## src/rtl/mips_pkg.sv

```systemverilog
// Shared encodings for the MIPS decode/execute stage: opcodes, funct codes,
// main-decoder ALU op classes, ALU function selects and the control-strobe bundle.
package mips_pkg;

  localparam logic [5:0] OP_RTYPE = 6'b000000;
  localparam logic [5:0] OP_LW    = 6'b100011;
  localparam logic [5:0] OP_SW    = 6'b101011;
  localparam logic [5:0] OP_BEQ   = 6'b000100;
  localparam logic [5:0] OP_BNE   = 6'b000101;
  localparam logic [5:0] OP_ADDI  = 6'b001000;
  localparam logic [5:0] OP_ORI   = 6'b001101;
  localparam logic [5:0] OP_J     = 6'b000010;
  localparam logic [5:0] OP_JAL   = 6'b000011;

  localparam logic [5:0] F_ADD = 6'b100000;
  localparam logic [5:0] F_SUB = 6'b100010;
  localparam logic [5:0] F_AND = 6'b100100;
  localparam logic [5:0] F_OR  = 6'b100101;
  localparam logic [5:0] F_SLT = 6'b101010;
  localparam logic [5:0] F_NOR = 6'b100111;
  localparam logic [5:0] F_JR  = 6'b001000;

  localparam logic [1:0] ALUOP_ADD   = 2'b00;
  localparam logic [1:0] ALUOP_SUB   = 2'b01;
  localparam logic [1:0] ALUOP_FUNCT = 2'b10;
  localparam logic [1:0] ALUOP_OR    = 2'b11;

  localparam logic [3:0] ALU_AND  = 4'b0000;
  localparam logic [3:0] ALU_OR   = 4'b0001;
  localparam logic [3:0] ALU_ADD  = 4'b0010;
  localparam logic [3:0] ALU_SUB  = 4'b0110;
  localparam logic [3:0] ALU_SLT  = 4'b0111;
  localparam logic [3:0] ALU_NOR  = 4'b1100;
  localparam logic [3:0] ALU_NONE = 4'b1111;

  typedef struct packed {
    logic regdst;
    logic alusrc;
    logic memtoreg;
    logic regwrite;
    logic memread;
    logic memwrite;
    logic branch_eq;
    logic branch_ne;
    logic jump;
    logic jump_reg;
    logic jal;
  } ctrl_t;

endpackage

```

## src/rtl/mips_alu_core.sv

```systemverilog
// Purely combinational WIDTH-bit ALU: AND/OR/NOR/ADD/SUB/signed SLT, any other
// select yields zero. Arithmetic wraps modulo 2^WIDTH with no overflow flag.
module mips_alu_core
  import mips_pkg::*;
#(
  parameter int WIDTH = 32
) (
  input  logic [3:0]       ctrl,
  input  logic [WIDTH-1:0] a,
  input  logic [WIDTH-1:0] b,
  output logic [WIDTH-1:0] result,
  output logic             zero
);

  always_comb begin
    result = '0;
    case (ctrl)
      ALU_AND: result = a & b;
      ALU_OR:  result = a | b;
      ALU_NOR: result = ~(a | b);
      ALU_ADD: result = a + b;
      ALU_SUB: result = a - b;
      ALU_SLT: result = {{(WIDTH-1){1'b0}}, ($signed(a) < $signed(b))};
      default: result = '0;
    endcase
  end

  assign zero = (result == '0);

endmodule

```

## src/rtl/mips_decode_execute.sv

```systemverilog
// Single-cycle MIPS decode/execute: main decoder, ALU-control decoder, immediate
// extension and ALU, with every output registered once as the ID/EX boundary.
module mips_decode_execute
  import mips_pkg::*;
#(
  parameter int WIDTH = 32
) (
  input  logic             clk,
  input  logic             rst_n,
  input  logic [31:0]      instr,
  input  logic [WIDTH-1:0] rs_data,
  input  logic [WIDTH-1:0] rt_data,
  output logic [WIDTH-1:0] alu_result,
  output logic             zero,
  output logic             branch_taken,
  output logic [WIDTH-1:0] imm_ext,
  output logic [1:0]       aluop,
  output logic [3:0]       alu_ctrl,
  output logic             regdst,
  output logic             alusrc,
  output logic             memtoreg,
  output logic             regwrite,
  output logic             memread,
  output logic             memwrite,
  output logic             branch_eq,
  output logic             branch_ne,
  output logic             jump,
  output logic             jump_reg,
  output logic             jal
);

  // No handshake: a new instruction is accepted every cycle and its results
  // appear on the outputs after the next rising clk edge, unconditionally.

  logic [5:0]       opcode;
  logic [5:0]       funct;
  ctrl_t            ctrl_c;
  ctrl_t            ctrl_r;
  logic [1:0]       aluop_c;
  logic [3:0]       alu_ctrl_c;
  logic [WIDTH-1:0] imm_c;
  logic [WIDTH-1:0] operand_b;
  logic [WIDTH-1:0] result_c;
  logic             zero_c;
  logic             taken_c;
  logic             unused_instr;

  assign opcode       = instr[31:26];
  assign funct        = instr[5:0];
  assign unused_instr = ^instr[25:16];

  always_comb begin
    ctrl_c  = '0;
    aluop_c = ALUOP_ADD;
    case (opcode)
      OP_RTYPE: begin
        ctrl_c.regdst = 1'b1;
        aluop_c       = ALUOP_FUNCT;
        // jr shares the R-type opcode but must not write the register file
        if (funct == F_JR) ctrl_c.jump_reg = 1'b1;
        else               ctrl_c.regwrite = 1'b1;
      end
      OP_LW: begin
        ctrl_c.alusrc   = 1'b1;
        ctrl_c.memtoreg = 1'b1;
        ctrl_c.regwrite = 1'b1;
        ctrl_c.memread  = 1'b1;
      end
      OP_SW: begin
        ctrl_c.alusrc   = 1'b1;
        ctrl_c.memwrite = 1'b1;
      end
      OP_BEQ: begin
        ctrl_c.branch_eq = 1'b1;
        aluop_c          = ALUOP_SUB;
      end
      OP_BNE: begin
        ctrl_c.branch_ne = 1'b1;
        aluop_c          = ALUOP_SUB;
      end
      OP_ADDI: begin
        ctrl_c.alusrc   = 1'b1;
        ctrl_c.regwrite = 1'b1;
      end
      OP_ORI: begin
        ctrl_c.alusrc   = 1'b1;
        ctrl_c.regwrite = 1'b1;
        aluop_c         = ALUOP_OR;
      end
      OP_J: ctrl_c.jump = 1'b1;
      OP_JAL: begin
        ctrl_c.jump     = 1'b1;
        ctrl_c.jal      = 1'b1;
        ctrl_c.regwrite = 1'b1;
      end
      default: ctrl_c = '0;
    endcase
  end

  always_comb begin
    alu_ctrl_c = ALU_ADD;
    case (aluop_c)
      ALUOP_ADD: alu_ctrl_c = ALU_ADD;
      ALUOP_SUB: alu_ctrl_c = ALU_SUB;
      ALUOP_OR:  alu_ctrl_c = ALU_OR;
      default: begin
        case (funct)
          F_ADD:   alu_ctrl_c = ALU_ADD;
          F_SUB:   alu_ctrl_c = ALU_SUB;
          F_AND:   alu_ctrl_c = ALU_AND;
          F_OR:    alu_ctrl_c = ALU_OR;
          F_SLT:   alu_ctrl_c = ALU_SLT;
          F_NOR:   alu_ctrl_c = ALU_NOR;
          default: alu_ctrl_c = ALU_NONE;
        endcase
      end
    endcase
  end

  assign imm_c     = {{(WIDTH-16){instr[15]}}, instr[15:0]};
  assign operand_b = ctrl_c.alusrc ? imm_c : rt_data;

  mips_alu_core #(.WIDTH(WIDTH)) u_alu (
    .ctrl   (alu_ctrl_c),
    .a      (rs_data),
    .b      (operand_b),
    .result (result_c),
    .zero   (zero_c)
  );

  assign taken_c = (ctrl_c.branch_eq & zero_c) | (ctrl_c.branch_ne & ~zero_c);

  always_ff @(posedge clk or negedge rst_n) begin
    if (!rst_n) begin
      alu_result   <= '0;
      zero         <= 1'b0;
      branch_taken <= 1'b0;
      imm_ext      <= '0;
      aluop        <= '0;
      alu_ctrl     <= '0;
      ctrl_r       <= '0;
    end else begin
      alu_result   <= result_c;
      zero         <= zero_c;
      branch_taken <= taken_c;
      imm_ext      <= imm_c;
      aluop        <= aluop_c;
      alu_ctrl     <= alu_ctrl_c;
      ctrl_r       <= ctrl_c;
    end
  end

  assign regdst    = ctrl_r.regdst;
  assign alusrc    = ctrl_r.alusrc;
  assign memtoreg  = ctrl_r.memtoreg;
  assign regwrite  = ctrl_r.regwrite;
  assign memread   = ctrl_r.memread;
  assign memwrite  = ctrl_r.memwrite;
  assign branch_eq = ctrl_r.branch_eq;
  assign branch_ne = ctrl_r.branch_ne;
  assign jump      = ctrl_r.jump;
  assign jump_reg  = ctrl_r.jump_reg;
  assign jal       = ctrl_r.jal;

endmodule

```

## config.mk

```make
export PLATFORM = asap7
export DESIGN_NAME = mips_decode_execute
export DESIGN_NICKNAME = d
export VERILOG_FILES = /design/src/rtl/mips_pkg.sv /design/src/rtl/mips_alu_core.sv /design/src/rtl/mips_decode_execute.sv
export SDC_FILE = /design/constraint.sdc
export NUM_CORES = 1
export LEC_CHECK = 0
export BUFFER_PORTS_ARGS = -buffer_cell BUFx2_ASAP7_75t_R
export CAP_MARGIN = 30
export CELL_PAD_IN_SITES_DETAIL_PLACEMENT = 0
export CELL_PAD_IN_SITES_GLOBAL_PLACEMENT = 1
export CORE_MARGIN = 1.5
export CORE_UTILIZATION = 50
export CORNER = TC
export CTS_CLUSTER_SIZE = 8
export DETAILED_ROUTE_END_ITERATION = 16
export PLACE_DENSITY = 0.95
export SLEW_MARGIN = 20
export SYNTH_ARGS = -nofsm -noshare
export SYNTH_HDL_FRONTEND = slang
export SYNTH_SLANG_ARGS = --single-unit
```

## constraint.sdc

```tcl
# times in ps, capacitances in fF
create_clock -name clk -period 961 [get_ports clk]
set_input_delay 48.05 -clock clk [delete_from_list [all_inputs] [get_ports clk]]
set_output_delay 48.05 -clock clk [all_outputs]
set_load 5 [all_outputs]
```

## asap7_excerpts/config.mk

```make
# From asap7/config.mk (excerpt)
# A value set with ?= is a default, which the design's own settings replace.
export DONT_USE_CELLS          = *x1p*_ASAP7* *xp*_ASAP7*
export DONT_USE_CELLS          += SDF* ICG*
export IO_PLACER_H             ?= M4
export IO_PLACER_V             ?= M5
export MIN_ROUTING_LAYER       ?= M2
export MIN_CLK_ROUTING_LAYER   ?= M4
export MAX_ROUTING_LAYER       ?= M7
```

## asap7_excerpts/tech.lef

```lef
# From asap7/lef/asap7_tech_1x_201209.lef (excerpt)
LAYER M2
  TYPE ROUTING ;
  DIRECTION HORIZONTAL ;
  WIDTH 0.018 ;
  PITCH 0.045 0.036 ;
END M2
LAYER M3
  TYPE ROUTING ;
  DIRECTION VERTICAL ;
  PITCH 0.036 ;
  WIDTH 0.018 ;
END M3
LAYER M4
  TYPE ROUTING ;
  DIRECTION HORIZONTAL ;
  PITCH 0.048 ;
  WIDTH 0.024 ;
END M4
LAYER M5
  TYPE ROUTING ;
  DIRECTION VERTICAL ;
  PITCH 0.048 ;
  WIDTH 0.024 ;
END M5
LAYER M6
  TYPE ROUTING ;
  DIRECTION HORIZONTAL ;
  PITCH 0.064 ;
  WIDTH 0.032 ;
END M6
LAYER M7
  TYPE ROUTING ;
  DIRECTION VERTICAL ;
  PITCH 0.064 ;
  WIDTH 0.032 ;
  TYPE ROUTING ;
  DIRECTION VERTICAL ;
END M7
# From asap7/lef/asap7sc7p5t_28_R_1x_220121a.lef (excerpt)
SITE asap7sc7p5t
  CLASS CORE ;
  SIZE 0.054 BY 0.270 ;
END asap7sc7p5t
```

## asap7_excerpts/setRC.tcl

```tcl
# From asap7/setRC.tcl (excerpt)
# Resistance in kohm and capacitance in fF, per um of wire. Final timing uses extracted values instead.
set_layer_rc -layer M2 -resistance 4.62311E-02 -capacitance 1.84542E-01
set_layer_rc -layer M3 -resistance 3.63251E-02 -capacitance 1.53955E-01
set_layer_rc -layer M4 -resistance 2.03083E-02 -capacitance 1.89434E-01
set_layer_rc -layer M5 -resistance 1.93005E-02 -capacitance 1.71593E-01
set_layer_rc -layer M6 -resistance 1.18619E-02 -capacitance 1.76146E-01
set_layer_rc -layer M7 -resistance 1.25311E-02 -capacitance 1.47030E-01
set_wire_rc -signal -resistance 3.23151E-02 -capacitance 1.73323E-01
set_wire_rc -clock -resistance 5.13971E-02 -capacitance 1.44549E-01
```

## asap7_excerpts/cells.lib

```liberty
/* Excerpt of the cell library that the flow read, with its values unchanged. Cells: for some kinds
   of gate, the type with the most instances after synthesis (run 1). It also covers part of the
   worst setup path after synthesis (run 1). Some of that path's arcs have their delay table, in
   full. Further tables are examples, with their first few index points only. Units and nominal
   conditions, the same in each file, are given once. Everything else is left out. */
/* asap7/lib/NLDM/asap7sc7p5t_AO_RVT_TT_nldm_211120.lib.gz */
library (asap7sc7p5t_AO_RVT_TT_nldm_211120) {
  delay_model : table_lookup;
  capacitive_load_unit (1,ff);
  leakage_power_unit : "1pW";
  time_unit : "1ps";
  voltage_unit : "1V";
  nom_temperature : 25;
  nom_voltage : 0.7;
  operating_conditions (PVT_0P7V_25C) {
    process : 1;
    temperature : 25;
    voltage : 0.7;
  }
  power_lut_template (power_template_7x7_x1) {
    variable_1 : input_transition_time;
    variable_2 : total_output_net_capacitance;
  }
  cell (AO21x1_ASAP7_75t_R) {
    area : 0.08748;
    leakage_power () {
      value : 121.333;
    }
    pin (Y) {
      direction : output;
      function : "(A1 * A2) + (B)";
      internal_power () {
        related_pin : "B";
        when : "(!A1 * !A2)";
        rise_power (power_template_7x7_x1) {
          index_1 ("5, 10");
          index_2 ("0.72, 1.44");
          values ( \
            "0.101072, 0.105126", \
            "0.096912, 0.100737" \
          );
        }
      }
    }
    pin (A1) {
      direction : input;
      capacitance : 0.556025;
      rise_capacitance : 0.556025;
      fall_capacitance : 0.547479;
    }
    pin (A2) {
      direction : input;
      capacitance : 0.57002;
      rise_capacitance : 0.57002;
      fall_capacitance : 0.56961;
    }
    pin (B) {
      direction : input;
      capacitance : 0.570737;
      rise_capacitance : 0.56451;
      fall_capacitance : 0.570737;
    }
  }
}
/* asap7/lib/NLDM/asap7sc7p5t_INVBUF_RVT_TT_nldm_220122.lib.gz */
library (asap7sc7p5t_INVBUF_RVT_TT_nldm_211120) {
  power_lut_template (power_template_7x7_x1) {
    variable_1 : input_transition_time;
    variable_2 : total_output_net_capacitance;
  }
  cell (BUFx2_ASAP7_75t_R) {
    area : 0.0729;
    leakage_power () {
      value : 136.426;
    }
    pin (Y) {
      direction : output;
      function : "A";
      internal_power () {
        related_pin : "A";
        rise_power (power_template_7x7_x1) {
          index_1 ("5, 10, 20");
          index_2 ("1.44, 2.88");
          values ( \
            "0.173793, 0.182104", \
            "0.170148, 0.177769", \
            "0.162561, 0.167426" \
          );
        }
      }
    }
    pin (A) {
      direction : input;
      capacitance : 0.534279;
      rise_capacitance : 0.534279;
      fall_capacitance : 0.53423;
    }
  }
  cell (INVx1_ASAP7_75t_R) {
    area : 0.04374;
    leakage_power () {
      value : 51.1588;
    }
    pin (Y) {
      direction : output;
      function : "!A";
    }
    pin (A) {
      direction : input;
      capacitance : 0.619928;
      rise_capacitance : 0.619928;
      fall_capacitance : 0.619647;
    }
  }
}
/* asap7/lib/NLDM/asap7sc7p5t_OA_RVT_TT_nldm_211120.lib.gz */
library (asap7sc7p5t_OA_RVT_TT_nldm_211120) {
  lu_table_template (delay_template_7x7_x1) {
    variable_1 : input_net_transition;
    variable_2 : total_output_net_capacitance;
  }
  cell (OA31x2_ASAP7_75t_R) {
    area : 0.2187;
    pin (Y) {
      direction : output;
      function : "(A1 * B1) + (A2 * B1) + (A3 * B1)";
      timing () {
        related_pin : "A2";
        timing_sense : positive_unate;
        timing_type : combinational;
        cell_fall (delay_template_7x7_x1) {
          index_1 ("5, 10, 20, 40, 80, 160, 320");
          index_2 ("1.44, 2.88, 5.76, 11.52, 23.04, 46.08, 92.16");
          values ( \
            "23.8857, 27.4228, 33.2223, 43.3757, 62.4326, 99.9684, 174.819", \
            "25.143, 28.68, 34.4989, 44.6473, 63.7271, 101.252, 176.099", \
            "27.5846, 31.1155, 36.9496, 47.092, 66.1689, 103.7, 178.553", \
            "31.8682, 35.4348, 41.3343, 51.5151, 70.5757, 108.117, 182.954", \
            "37.9907, 41.7506, 47.8251, 58.2469, 77.5448, 115.146, 189.956", \
            "46.1125, 50.1202, 56.4842, 67.146, 86.559, 124.349, 199.326", \
            "56.4818, 61.1617, 67.9788, 79.1403, 98.6145, 136.425, 211.063" \
          );
        }
      }
    }
    pin (A1) {
      direction : input;
      capacitance : 0.881756;
      rise_capacitance : 0.865563;
      fall_capacitance : 0.881756;
    }
    pin (A2) {
      direction : input;
      capacitance : 0.886317;
      rise_capacitance : 0.871746;
      fall_capacitance : 0.886317;
    }
    pin (A3) {
      direction : input;
      capacitance : 1.06364;
      rise_capacitance : 1.06364;
      fall_capacitance : 1.06217;
    }
    pin (B1) {
      direction : input;
      capacitance : 0.5018;
      rise_capacitance : 0.5018;
      fall_capacitance : 0.494049;
    }
  }
}
/* asap7/lib/NLDM/asap7sc7p5t_SIMPLE_RVT_TT_nldm_211120.lib.gz */
library (asap7sc7p5t_SIMPLE_RVT_TT_nldm_211120) {
  lu_table_template (delay_template_7x7_x1) {
    variable_1 : input_net_transition;
    variable_2 : total_output_net_capacitance;
  }
  cell (AND3x1_ASAP7_75t_R) {
    area : 0.08748;
    pin (Y) {
      direction : output;
      function : "(A * B * C)";
      timing () {
        related_pin : "B";
        timing_sense : positive_unate;
        timing_type : combinational;
        cell_rise (delay_template_7x7_x1) {
          index_1 ("5, 10, 20, 40, 80, 160, 320");
          index_2 ("0.72, 1.44, 2.88, 5.76, 11.52, 23.04, 46.08");
          values ( \
            "22.9573, 26.7061, 33.1734, 44.982, 67.8443, 113.285, 204.001", \
            "24.1001, 27.8392, 34.2918, 46.1185, 68.9829, 114.424, 205.138", \
            "26.3619, 30.0796, 36.5231, 48.3377, 71.2109, 116.645, 207.375", \
            "30.2558, 34.1009, 40.6426, 52.5282, 75.4107, 120.863, 211.598", \
            "36.0929, 39.9638, 46.6283, 58.6928, 81.8073, 127.282, 218.033", \
            "44.0733, 48.1499, 54.9234, 67.0659, 90.2441, 136.11, 226.82", \
            "55.2132, 59.7234, 66.812, 79.244, 102.313, 148.075, 239.221" \
          );
        }
      }
    }
    pin (A) {
      direction : input;
      capacitance : 0.589755;
      rise_capacitance : 0.589102;
      fall_capacitance : 0.589755;
    }
    pin (B) {
      direction : input;
      capacitance : 0.553015;
      rise_capacitance : 0.553015;
      fall_capacitance : 0.541101;
    }
    pin (C) {
      direction : input;
      capacitance : 0.55229;
      rise_capacitance : 0.55229;
      fall_capacitance : 0.539277;
    }
  }
  cell (OR2x2_ASAP7_75t_R) {
    area : 0.08748;
    pin (Y) {
      direction : output;
      function : "(A) + (B)";
      timing () {
        related_pin : "A";
        timing_sense : positive_unate;
        timing_type : combinational;
        cell_rise (delay_template_7x7_x1) {
          index_1 ("5, 10, 20, 40, 80, 160, 320");
          index_2 ("1.44, 2.88, 5.76, 11.52, 23.04, 46.08, 92.16");
          values ( \
            "18.6901, 22.0981, 28.1946, 39.828, 62.7458, 108.406, 199.599", \
            "20.4722, 23.8963, 29.9956, 41.6585, 64.5177, 110.19, 201.386", \
            "23.8738, 27.2537, 33.3505, 44.9818, 67.9109, 113.58, 204.769", \
            "29.8404, 33.2585, 39.3659, 51.0192, 73.9424, 119.623, 210.833", \
            "38.0545, 41.5903, 47.7519, 59.4375, 82.4002, 128.119, 219.318", \
            "49.3226, 53.1537, 59.5114, 71.1667, 94.0914, 140.148, 231.045", \
            "64.564, 68.8534, 75.5982, 87.3846, 110.06, 155.715, 246.854" \
          );
        }
      }
    }
    pin (A) {
      direction : input;
      capacitance : 0.506717;
      rise_capacitance : 0.495458;
      fall_capacitance : 0.506717;
    }
    pin (B) {
      direction : input;
      capacitance : 0.520764;
      rise_capacitance : 0.520764;
      fall_capacitance : 0.519559;
    }
  }
}
```

======== Use of the excerpt's cells after synthesis (run 1) ========
cells by type
  library cell                   count  area (µm²)
  INVx1                          178    7.786
  AO21x1                         134    11.722
  BUFx2                          113    8.238
  AND3x1                         76     6.648
  OR2x2                          45     3.937
  OA31x2                         19     4.155
  types not in the excerpt (45)  972    129.747
  total                          1537   172.234

======== Worst setup path after synthesis (run 1), arc by arc ========
Ideal clock, no wire load.
launch
  kind .................................... input -> register
  arrival at the input port ............... 48.0 ps
arcs
  library cell  arc      edge in and out  input transition (ps)  load capacitance (fF)  cell delay (ps)
  BUFx6f        A->Y     rise->rise       0.0                    7.02                   16.3
  AND3x1        B->Y     rise->rise       14.6                   1.00                   26.6
  AO32x2        B1->Y    rise->rise       15.2                   2.23                   33.8
  BUFx3         A->Y     rise->rise       19.0                   5.74                   26.6
  AND3x1        C->Y     rise->rise       21.0                   2.23                   33.5
  OR2x2         A->Y     rise->rise       25.9                   0.53                   23.5
  BUFx2         A->Y     rise->rise       7.7                    3.64                   23.1
  INVx2         A->Y     rise->fall       19.9                   1.91                   10.7
  FAx1          CI->CON  fall->rise       11.2                   2.14                   31.8
  OR2x2         A->Y     rise->rise       57.0                   0.50                   31.1
  AO32x1        A1->Y    rise->rise       8.8                    2.09                   30.0
  OA21x2        A2->Y    rise->rise       25.2                   1.40                   26.4
  XNOR2x2       B->Y     rise->fall       12.2                   0.52                   33.9
  AO221x1       B1->Y    fall->fall       8.9                    0.53                   26.9
  BUFx2         A->Y     fall->fall       11.0                   2.15                   22.0
  OR4x1         A->Y     fall->fall       12.0                   0.51                   31.8
  OR5x1         E->Y     fall->fall       12.5                   0.51                   45.7
  OR5x1         E->Y     fall->fall       14.6                   0.57                   46.4
  OR4x1         D->Y     fall->fall       15.0                   0.89                   39.6
  OA31x2        A2->Y    fall->fall       15.2                   0.55                   24.2
  OA21x2        A1->Y    fall->fall       10.4                   0.56                   23.1
end of the path
  data arrival time ....................... 654.8 ps
  required time ........................... 952.7 ps
  setup slack ............................. 297.8 ps

==> flow_summary.ini, run 1 <==
[synth]
synth_cells = 1537
yosysSeqAreaShare_pct = 14.5
synth_seq_cells = 66
ys_warn_count = 1
syn_area_um2 = 172
async_reset_ff_share_pct = 100
yosysMostFrequentCell = INVx1
synth_cell_types = 51
yosysTopAreaCellShare_pct = 14.5
synth_ff_type = DFFASRHQNx1
syn_avg_cell_area_um2 = 0.112
yosys.area.top_type = DFFASRHQNx1
synth_area_leaders = DFFASRHQNx1 (15%), AO21x1 (6.8%), MAJx2 (5.7%)
synth_commonest_cells = INVx1 (178), AO21x1 (134), BUFx2 (113)

[detailed_routing]
vias = 15800
wl_per_cell_um = 2.63
vias_per_cell = 8.73
drtIter0Drc = 414
drc_errors = 0
dr.pass1.iters = 6
ant_nets = 0
drt_wl_total_um = 4750

[timing]
slew_headroom_pct = 11.5
layout_min_cycle_time_ps = 702
timing.fmax_ghz = 1.42
rsz0062_at_grt = no
hold_viol_final = 0
slew_viol_final = 0
setup_slack_ps = 259
min_period_over_period_pct = 73.1
final-setup-viol-count = 0
tightest_slew_ps = 283
setup-tns-final_ps = 0

[power]
power_leakage_nw = 133
irDropWorstVdd_mv = 0.843
powerDensity_nw_per_um2 = 2110
finalPower_mw = 0.390

[clocking]
numCtsBuffers = 9
cts_root_buffer = BUFx4
path_clk_slew_ps = 27
cts_tree = done
cts.sinks = 66
htree_levels = 3
clk_path_buf_depth = 2
post-cts-setup-buffers = 0

[global_routing]
overflow = 0
grt_pass1_wl_um = 7170
grt_use_total_pct = 11.8
grt_pass1_vias = 13500
grt_max_degree = 67

[flow_run]
maxCapViolations = 0

[cells_and_area]
final_area_um2 = 184
fillCellCount = 1949
drive_gt1_share_pct = 36.8
antenna_cells = 0
multiInputGateArea_um2 = 126
seq_area_um2 = 25.0
final_cells = 1808
reg_top3 = alu_result (32), imm_ext (16), alu_ctrl (4)
nNetsFinal = 1767
area.growth.synth_to_final_pct = 6.97
regMostFlops = alu_result
largest_reg_flops = 32

[worst_setup_path]
cp_data_required_time_ps = 1010
crit_path_end_kind = flip-flop
cp_cell_sequence = BUFx2, XNOR2x1, AO32x2, BUFx3, AND4x1, OR4x1, AND2x2, AO221x1, AO21x1, OA31x2, AO221x1, NOR3x1, AND5x1, AND5x1, AND5x1, OA21x2
start_kind = input pin
crit_path_max_incr_delay_ps = 83
crit_arrival_ps = 751
crit_path_top_delay_cell = OR4x1
path_common_cell = AND5x1
critical_path.startpoint = instr[26]
crit_type = input pin to flip-flop
critPathMaxFanout = 53

[place]
gp_congestion = 0.628
place_ws_ps = 205
port_buffers = 170
place_hpwl_um = 3640
place_area_um2 = 180
dp.cells = 1769

[die]
die_height_um = 21.6
die_w_um = 21.6
start_util_pct = 50.6
rows = 68
fp.dieArea_um2 = 465
io-pin-count = 181
core_area_um2 = 340

[outcome]
status = finished clean

[worst_hold_path]
hp-class = input pin to async pin
[repair_timing]
item | 4_1_cts | 5_1_grt
gates resized for setup | 0 | 0
hold buffers | 16 | 4
endpoints found under the hold margin | 15 | 4
[metrics by stage]
step | util, % | hold slack, ps
floorplan | - | 26.9
global placement | 53.0 | 60.9
detailed placement | 53.0 | 60.7
CTS | 53.9 | 0.490
global route | 54.2 | 0.621
finish | 54.2 | 2.85
[worst max-delay path: cells and delay by family]
kind,cells,cell delay [ps]
buffers and inverters,2,96
AO/OA/AOI/OAI,6,220
XOR/XNOR,1,30
AND/OR/NAND/NOR,7,325
[logic make-up after synthesis]
kind of cell    synth area share (%)
simple gates                    29.2
compound gates                  34.0
buf+inv                         12.0
fa+ha+maj                       5.95
flops                           14.5
xor+xnor                        4.22
other cells                   0.0254
[layer usage]
layer  global-route usage (%)  part of all wire, %  wire length [µm]  vias to the layer above
M1                          -                    -                 -                     5766
M3                       23.2                   47              2220                     1369
M2                       28.9                   36              1700                     8488
M4                       3.06                   14               671                      148
M7                          0                0.021                 1                        -
M6                          0                 0.17                 8                        2
M5                       2.47                  3.1               146                        7
[area by class of cell]
type                            count  area share [%]
Clock buffer                        9           0.499
Clock inverter                      7           0.617
Inverter                          182            4.37
Multi-Input combinational cell   1134            68.6
Sequential cell                    66            13.6
Tap cell                          136            2.15
Tie cell                           66            1.57
Timing Repair Buffer              208            8.59
[final timing paths]
path / endpoint / cells past startpoint
setup / recovery: branch_taken$_DFF_PN0_ / 16
hold / removal: aluop[0]$_DFF_PN0_ / 2
max in group asynchronous: alu_result[31]$_DFF_PN0_ / 3
min in group clk: memwrite$_DFF_PN0_ / 2
[cell usage in the layout, fill, tap and decap left out, drive strengths merged, types with 33 or more instances in the layout]
master	synthesis	routed
OR2	45	45
AND4	60	60
OR4	56	56
OR3	56	56
AO32	33	33
TIEHI	1	66
NOR2	59	59
OA21	71	71
DFFASRHQN	66	66
MAJ	75	75
BUF	154	217
AO21	134	134
AND3	76	76
AND2	58	58
OA211	33	33
INV	182	187
NAND2	86	86
OAI21	33	33
[where the power goes]
part / internal, mW / switching [mW]
Clock: 0.0215 / 0.0387
Sequential: 0.0762 / 0.00299
Combinational: 0.105 / 0.145
Total: 0.202 / 0.187
No activity file was read; power rests on OpenSTA's default activity.
==> run 2: changes to the inputs <==
--- a/config.mk
+++ b/config.mk
@@ -10,11 +10,11 @@
 export CELL_PAD_IN_SITES_DETAIL_PLACEMENT = 0
 export CELL_PAD_IN_SITES_GLOBAL_PLACEMENT = 1
 export CORE_MARGIN = 1.5
-export CORE_UTILIZATION = 50
+export CORE_UTILIZATION = 46
 export CORNER = TC
 export CTS_CLUSTER_SIZE = 8
 export DETAILED_ROUTE_END_ITERATION = 16
-export PLACE_DENSITY = 0.95
+export PLACE_DENSITY = 0.89
 export SLEW_MARGIN = 20
 export SYNTH_ARGS = -nofsm -noshare
 export SYNTH_HDL_FRONTEND = slang
==> constraint.sdc (replaced) <==
# times in ps, capacitances in fF
create_clock -name clk -period 690 [get_ports clk]
set_input_delay 34.5 -clock clk [delete_from_list [all_inputs] [get_ports clk]]
set_output_delay 34.5 -clock clk [all_outputs]
set_load 5 [all_outputs]
==> flow_summary.ini, run 2 (synthesized netlist as in run 1, its figures left out) <==
[clocking]
numCtsBuffers = 9
cts_tree = done
cts.sinks = 66
clk_path_buf_depth = 2
htree_levels = 3
path_clk_slew_ps = 26
cts_root_buffer = BUFx4
ctsResizeCount = 0

[cells_and_area]
final_cell_mix = BUFx2 (205), INVx1 (177), AO21x1 (134)
nNetsFinal = 1816
final_cells = 1863
final_common_cell = BUFx2
regMostFlops = alu_result
area.growth.synth_to_final_pct = 9.63
antenna_cells = 0
drive_gt1_share_pct = 38.6
reg_top3 = alu_result (32), imm_ext (16), alu_ctrl (4)
largest_reg_flops = 32

[power]
irDropWorstVdd_mv = 1.06
power_leakage_nw = 140
powerDensity_nw_per_um2 = 2940

[detailed_routing]
dr.pass1.iters = 4
drc_errors = 0
wl_per_cell_um = 2.65
drt_wl_total_um = 4930
ant_nets = 0
vias_per_cell = 8.52
vias = 15900
drtIter0Drc = 349

[worst_setup_path]
start_kind = input pin
crit_arrival_ps = 689
crit_type = input pin to flip-flop
cp_data_required_time_ps = 742
crit_path_end_kind = flip-flop
crit_path_max_incr_delay_ps = 65
critPathMaxFanout = 29
cp_cell_sequence = BUFx2, BUFx2, OR3x1, OR3x1, BUFx3, AND4x1, OR4x1, AND2x2, AO221x1, AO21x1, OA31x2, AO221x1, NOR3x1, AND5x1, AND5x1, AND5x1, OA21x2
path_common_cell = AND5x1
crit_path_top_delay_cell = OR4x1

[flow_run]
maxCapViolations = 0

[die]
die_height_um = 22.3
core_area_um2 = 371
start_util_pct = 46.5
io-pin-count = 181
rows = 71
fp.dieArea_um2 = 499
die_w_um = 22.3

[global_routing]
overflow = 0
grt_pass1_vias = 13900
grt_max_degree = 67
grt_pass1_wl_um = 7490
grt_use_total_pct = 11.4

[timing]
slew_viol_final = 0
setup-tns-final_ps = 0
slew_headroom_pct = 62.1
rsz0062_at_grt = no
final-setup-viol-count = 0
timing.fmax_ghz = 1.57
min_period_over_period_pct = 92.3
tightest_slew_ps = 121
hold_viol_final = 0
layout_min_cycle_time_ps = 637

[place]
port_buffers = 170
place_hpwl_um = 3870
gp_congestion = 0.632
dp.cells = 1811

[outcome]
status = finished clean

[worst_hold_path]
hp-class = input pin to async pin
run 2: changes by cell type in the layout (fill, tap and decap cells not counted), sizes merged:
cell,previous run,this run
CKINVDC,2,1
BUF,217,267
run 2: what timing repair did:
item / in CTS / in global routing
setup buffers: 0 / 0
hold endpoints to repair: 18 / 30
hold buffers: 34 / 1
run 2: worst max-delay path: cells and delay by family:
family          cells  cell delay, ps
simple gates        9             385
compound gates      5             156
buf+inv             3              88
run 2: layer usage:
layer  GRT usage [%]  vias up  wire, µm
M7                 0        -         0
M4              3.33      112       669
M5              1.96        0       125
M6                 0        0         0
M2              27.5     8615      1820
M1                 -     5863         -
M3              22.5     1285      2320
run 2: area by class of cell:
class                      instances  area [µm²]
sequential                        66        25.0
tap                              142        4.14
clock buffer                      10        1.12
timing repair buffer             257        20.4
tie                               66        2.89
multi-input combinational       1134         126
clock inverter                     6       0.802
fill                            2050         182
inverter                         182        8.05
run 2: path summary, 6_finish.rpt:
kind	start	to	depth (start not counted)
setup / recovery	instr[27]	branch_taken$_DFF_PN0_	17
hold / removal	rst_n	jump_reg$_DFF_PN0_	3
max in group asynchronous	rst_n	alu_result[28]$_DFF_PN0_	4
min in group clk	instr[13]	imm_ext[13]$_DFF_PN0_	3
run 2: stage by stage:
step / setup slack, ps / total power [mW] / util, % / area (µm²) / hold WS, ps
finish: 53.1 / 0.554 / 51.0 / 189 / 4.47
global route: 47.3 / 0.573 / 51.0 / 189 / 3.63
CTS: 69.5 / 0.552 / 50.8 / 188 / 4.28
detailed placement: 11.1 / 0.463 / 49.7 / 184 / 47.8
global placement: 16.6 / 0.460 / 49.7 / 184 / 47.3
floorplan: 40.4 / 0.407 / - / 175 / 13.3
run 2: power by group:
part | switching (mW) | internal [mW] | leakage, nW
combinational | 0.206 | 0.152 | 126
sequential | 0.00400 | 0.106 | 11.3
clock | 0.0521 | 0.0348 | 2.09
total | 0.262 | 0.292 | 140
==> run 3: changes to the inputs <==
--- a/config.mk
+++ b/config.mk
@@ -7,14 +7,14 @@
 export LEC_CHECK = 0
 export BUFFER_PORTS_ARGS = -buffer_cell BUFx2_ASAP7_75t_R
 export CAP_MARGIN = 30
-export CELL_PAD_IN_SITES_DETAIL_PLACEMENT = 0
-export CELL_PAD_IN_SITES_GLOBAL_PLACEMENT = 1
+export CELL_PAD_IN_SITES_DETAIL_PLACEMENT = 2
+export CELL_PAD_IN_SITES_GLOBAL_PLACEMENT = 2
 export CORE_MARGIN = 1.5
-export CORE_UTILIZATION = 46
+export CORE_UTILIZATION = 38
 export CORNER = TC
 export CTS_CLUSTER_SIZE = 8
 export DETAILED_ROUTE_END_ITERATION = 16
-export PLACE_DENSITY = 0.89
+export PLACE_DENSITY = 0.9
 export SLEW_MARGIN = 20
 export SYNTH_ARGS = -nofsm -noshare
 export SYNTH_HDL_FRONTEND = slang
==> flow_summary.ini, run 3 (synthesized netlist as in run 1, its figures left out) <==
[global_routing]
grt_pass1_vias = 14700
grt_use_total_pct = 11.0
grt_pass1_wl_um = 8330
overflow = 0
grt_max_degree = 67

[detailed_routing]
ant_nets = 0
vias_per_cell = 8.58
drtIter0Drc = 482
drc_errors = 0
dr.pass1.iters = 5
drt_wl_total_um = 5590
vias = 16000
wl_per_cell_um = 3.00

[timing]
hold_ws_ps = 4.25
final-setup-viol-count = 0
setup-tns-final_ps = 0
slew_headroom_pct = 43.1
tightest_slew_ps = 182
min_period_over_period_pct = 96.7
layout_min_cycle_time_ps = 667
setup_slack_ps = 23.1
timing.fmax_ghz = 1.50
rsz0062_at_grt = no
hold_viol_final = 0
slew_viol_final = 0

[power]
power_leakage_nw = 141
irDropWorstVdd_mv = 1.61
finalPower_mw = 0.579
powerDensity_nw_per_um2 = 3060

[clocking]
path_clk_slew_ps = 18
cts_root_buffer = BUFx8
numCtsBuffers = 9
clk_path_buf_depth = 2
cts.sinks = 66
cts_tree = done
htree_levels = 3

[worst_setup_path]
crit_type = input pin to flip-flop
critPathMaxFanout = 54
critical_path.startpoint = instr[26]
crit_arrival_ps = 704
cp_data_required_time_ps = 727
start_kind = input pin
crit_path_end_kind = flip-flop

[cells_and_area]
largest_reg_flops = 32
antenna_cells = 0
regMostFlops = alu_result
area.growth.synth_to_final_pct = 9.85
fin_util_pct = 42.2
drive_gt1_share_pct = 38.0
final_common_cell = BUFx2
final_cell_mix = BUFx2 (192), INVx1 (177), AO21x1 (134)
nNetsFinal = 1800
reg_top3 = alu_result (32), imm_ext (16), alu_ctrl (4)

[place]
place_ws_ps = 9.91
place_hpwl_um = 4430
gp_congestion = 0.627
port_buffers = 170

[die]
core_area_um2 = 448
io-pin-count = 181
start_util_pct = 38.4
rows = 78
die_height_um = 24.3
fp.dieArea_um2 = 590
die_w_um = 24.3

[flow_run]
maxCapViolations = 0

[outcome]
status = finished clean

[worst_hold_path]
hold_path.startpoint = instr[14]
hp-class = input pin to flip-flop
==> run 3: worst paths after layout <==
kind,endpoint,cells past startpoint
min in group asynchronous,aluop[0]$_DFF_PN0_,4
hold / removal,imm_ext[14]$_DFF_PN0_,2
setup / recovery,branch_taken$_DFF_PN0_,17
max in group asynchronous,alusrc$_DFF_PN0_,6
==> run 3: report_power, final <==
part | total, mW | internal (mW) | switching (mW)
Sequential | 0.111 | 0.107 | 0.00409
Clock | 0.106 | 0.0624 | 0.0439
Combinational | 0.362 | 0.152 | 0.210
==> run 3: area by class of cell <==
type / instances / area, µm²
Inverter: 182 / 8.05
Tap cell: 156 / 4.55
Clock buffer: 15 / 2.27
Sequential cell: 66 / 25.0
Fill cell: 2962 / 259
Multi-Input combinational cell: 1134 / 126
Timing Repair Buffer: 241 / 19.9
Tie cell: 66 / 2.89
Clock inverter: 1 / 0.0729
==> run 3: worst max-delay path, cell delays in order <==
cell and delay [ps]:
BUFx2 30, XNOR2x1 28, AO32x2 46, BUFx24 32, NAND2x2 35, BUFx10 35, AO21x1 46, XNOR2x2 54
OR4x1 54, OA21x2 32, OA21x2 18, AO221x1 30, AOI21x1 16, AND5x1 38, AND5x1 45, AND5x1 43
OA21x2 23
==> run 3: repair_timing <==
item / 4_1_cts / 5_1_grt
setup buffers: 0 / 0
hold buffers: 15 / 3
endpoints found under the hold margin: 15 / 2
gates resized for setup: 0 / 0
==> run 3: through the flow <==
stage               cells  cell area [µm²]
finish               1861              189
global route         1861              189
CTS                  1856              188
detailed placement   1825              185
global placement     1825              185
floorplan            1602              175
==> run 3: routing by layer <==
metal / routed length, µm / global-route usage (%) / vias to the layer above
M1: - / - / 5833
M2: 2140 / 25.7 / 8985
M3: 2690 / 22.2 / 1020
M4: 602 / 2.85 / 124
M5: 167 / 2.42 / 0
M6: 0 / 0 / 0
M7: 0 / 0 / -
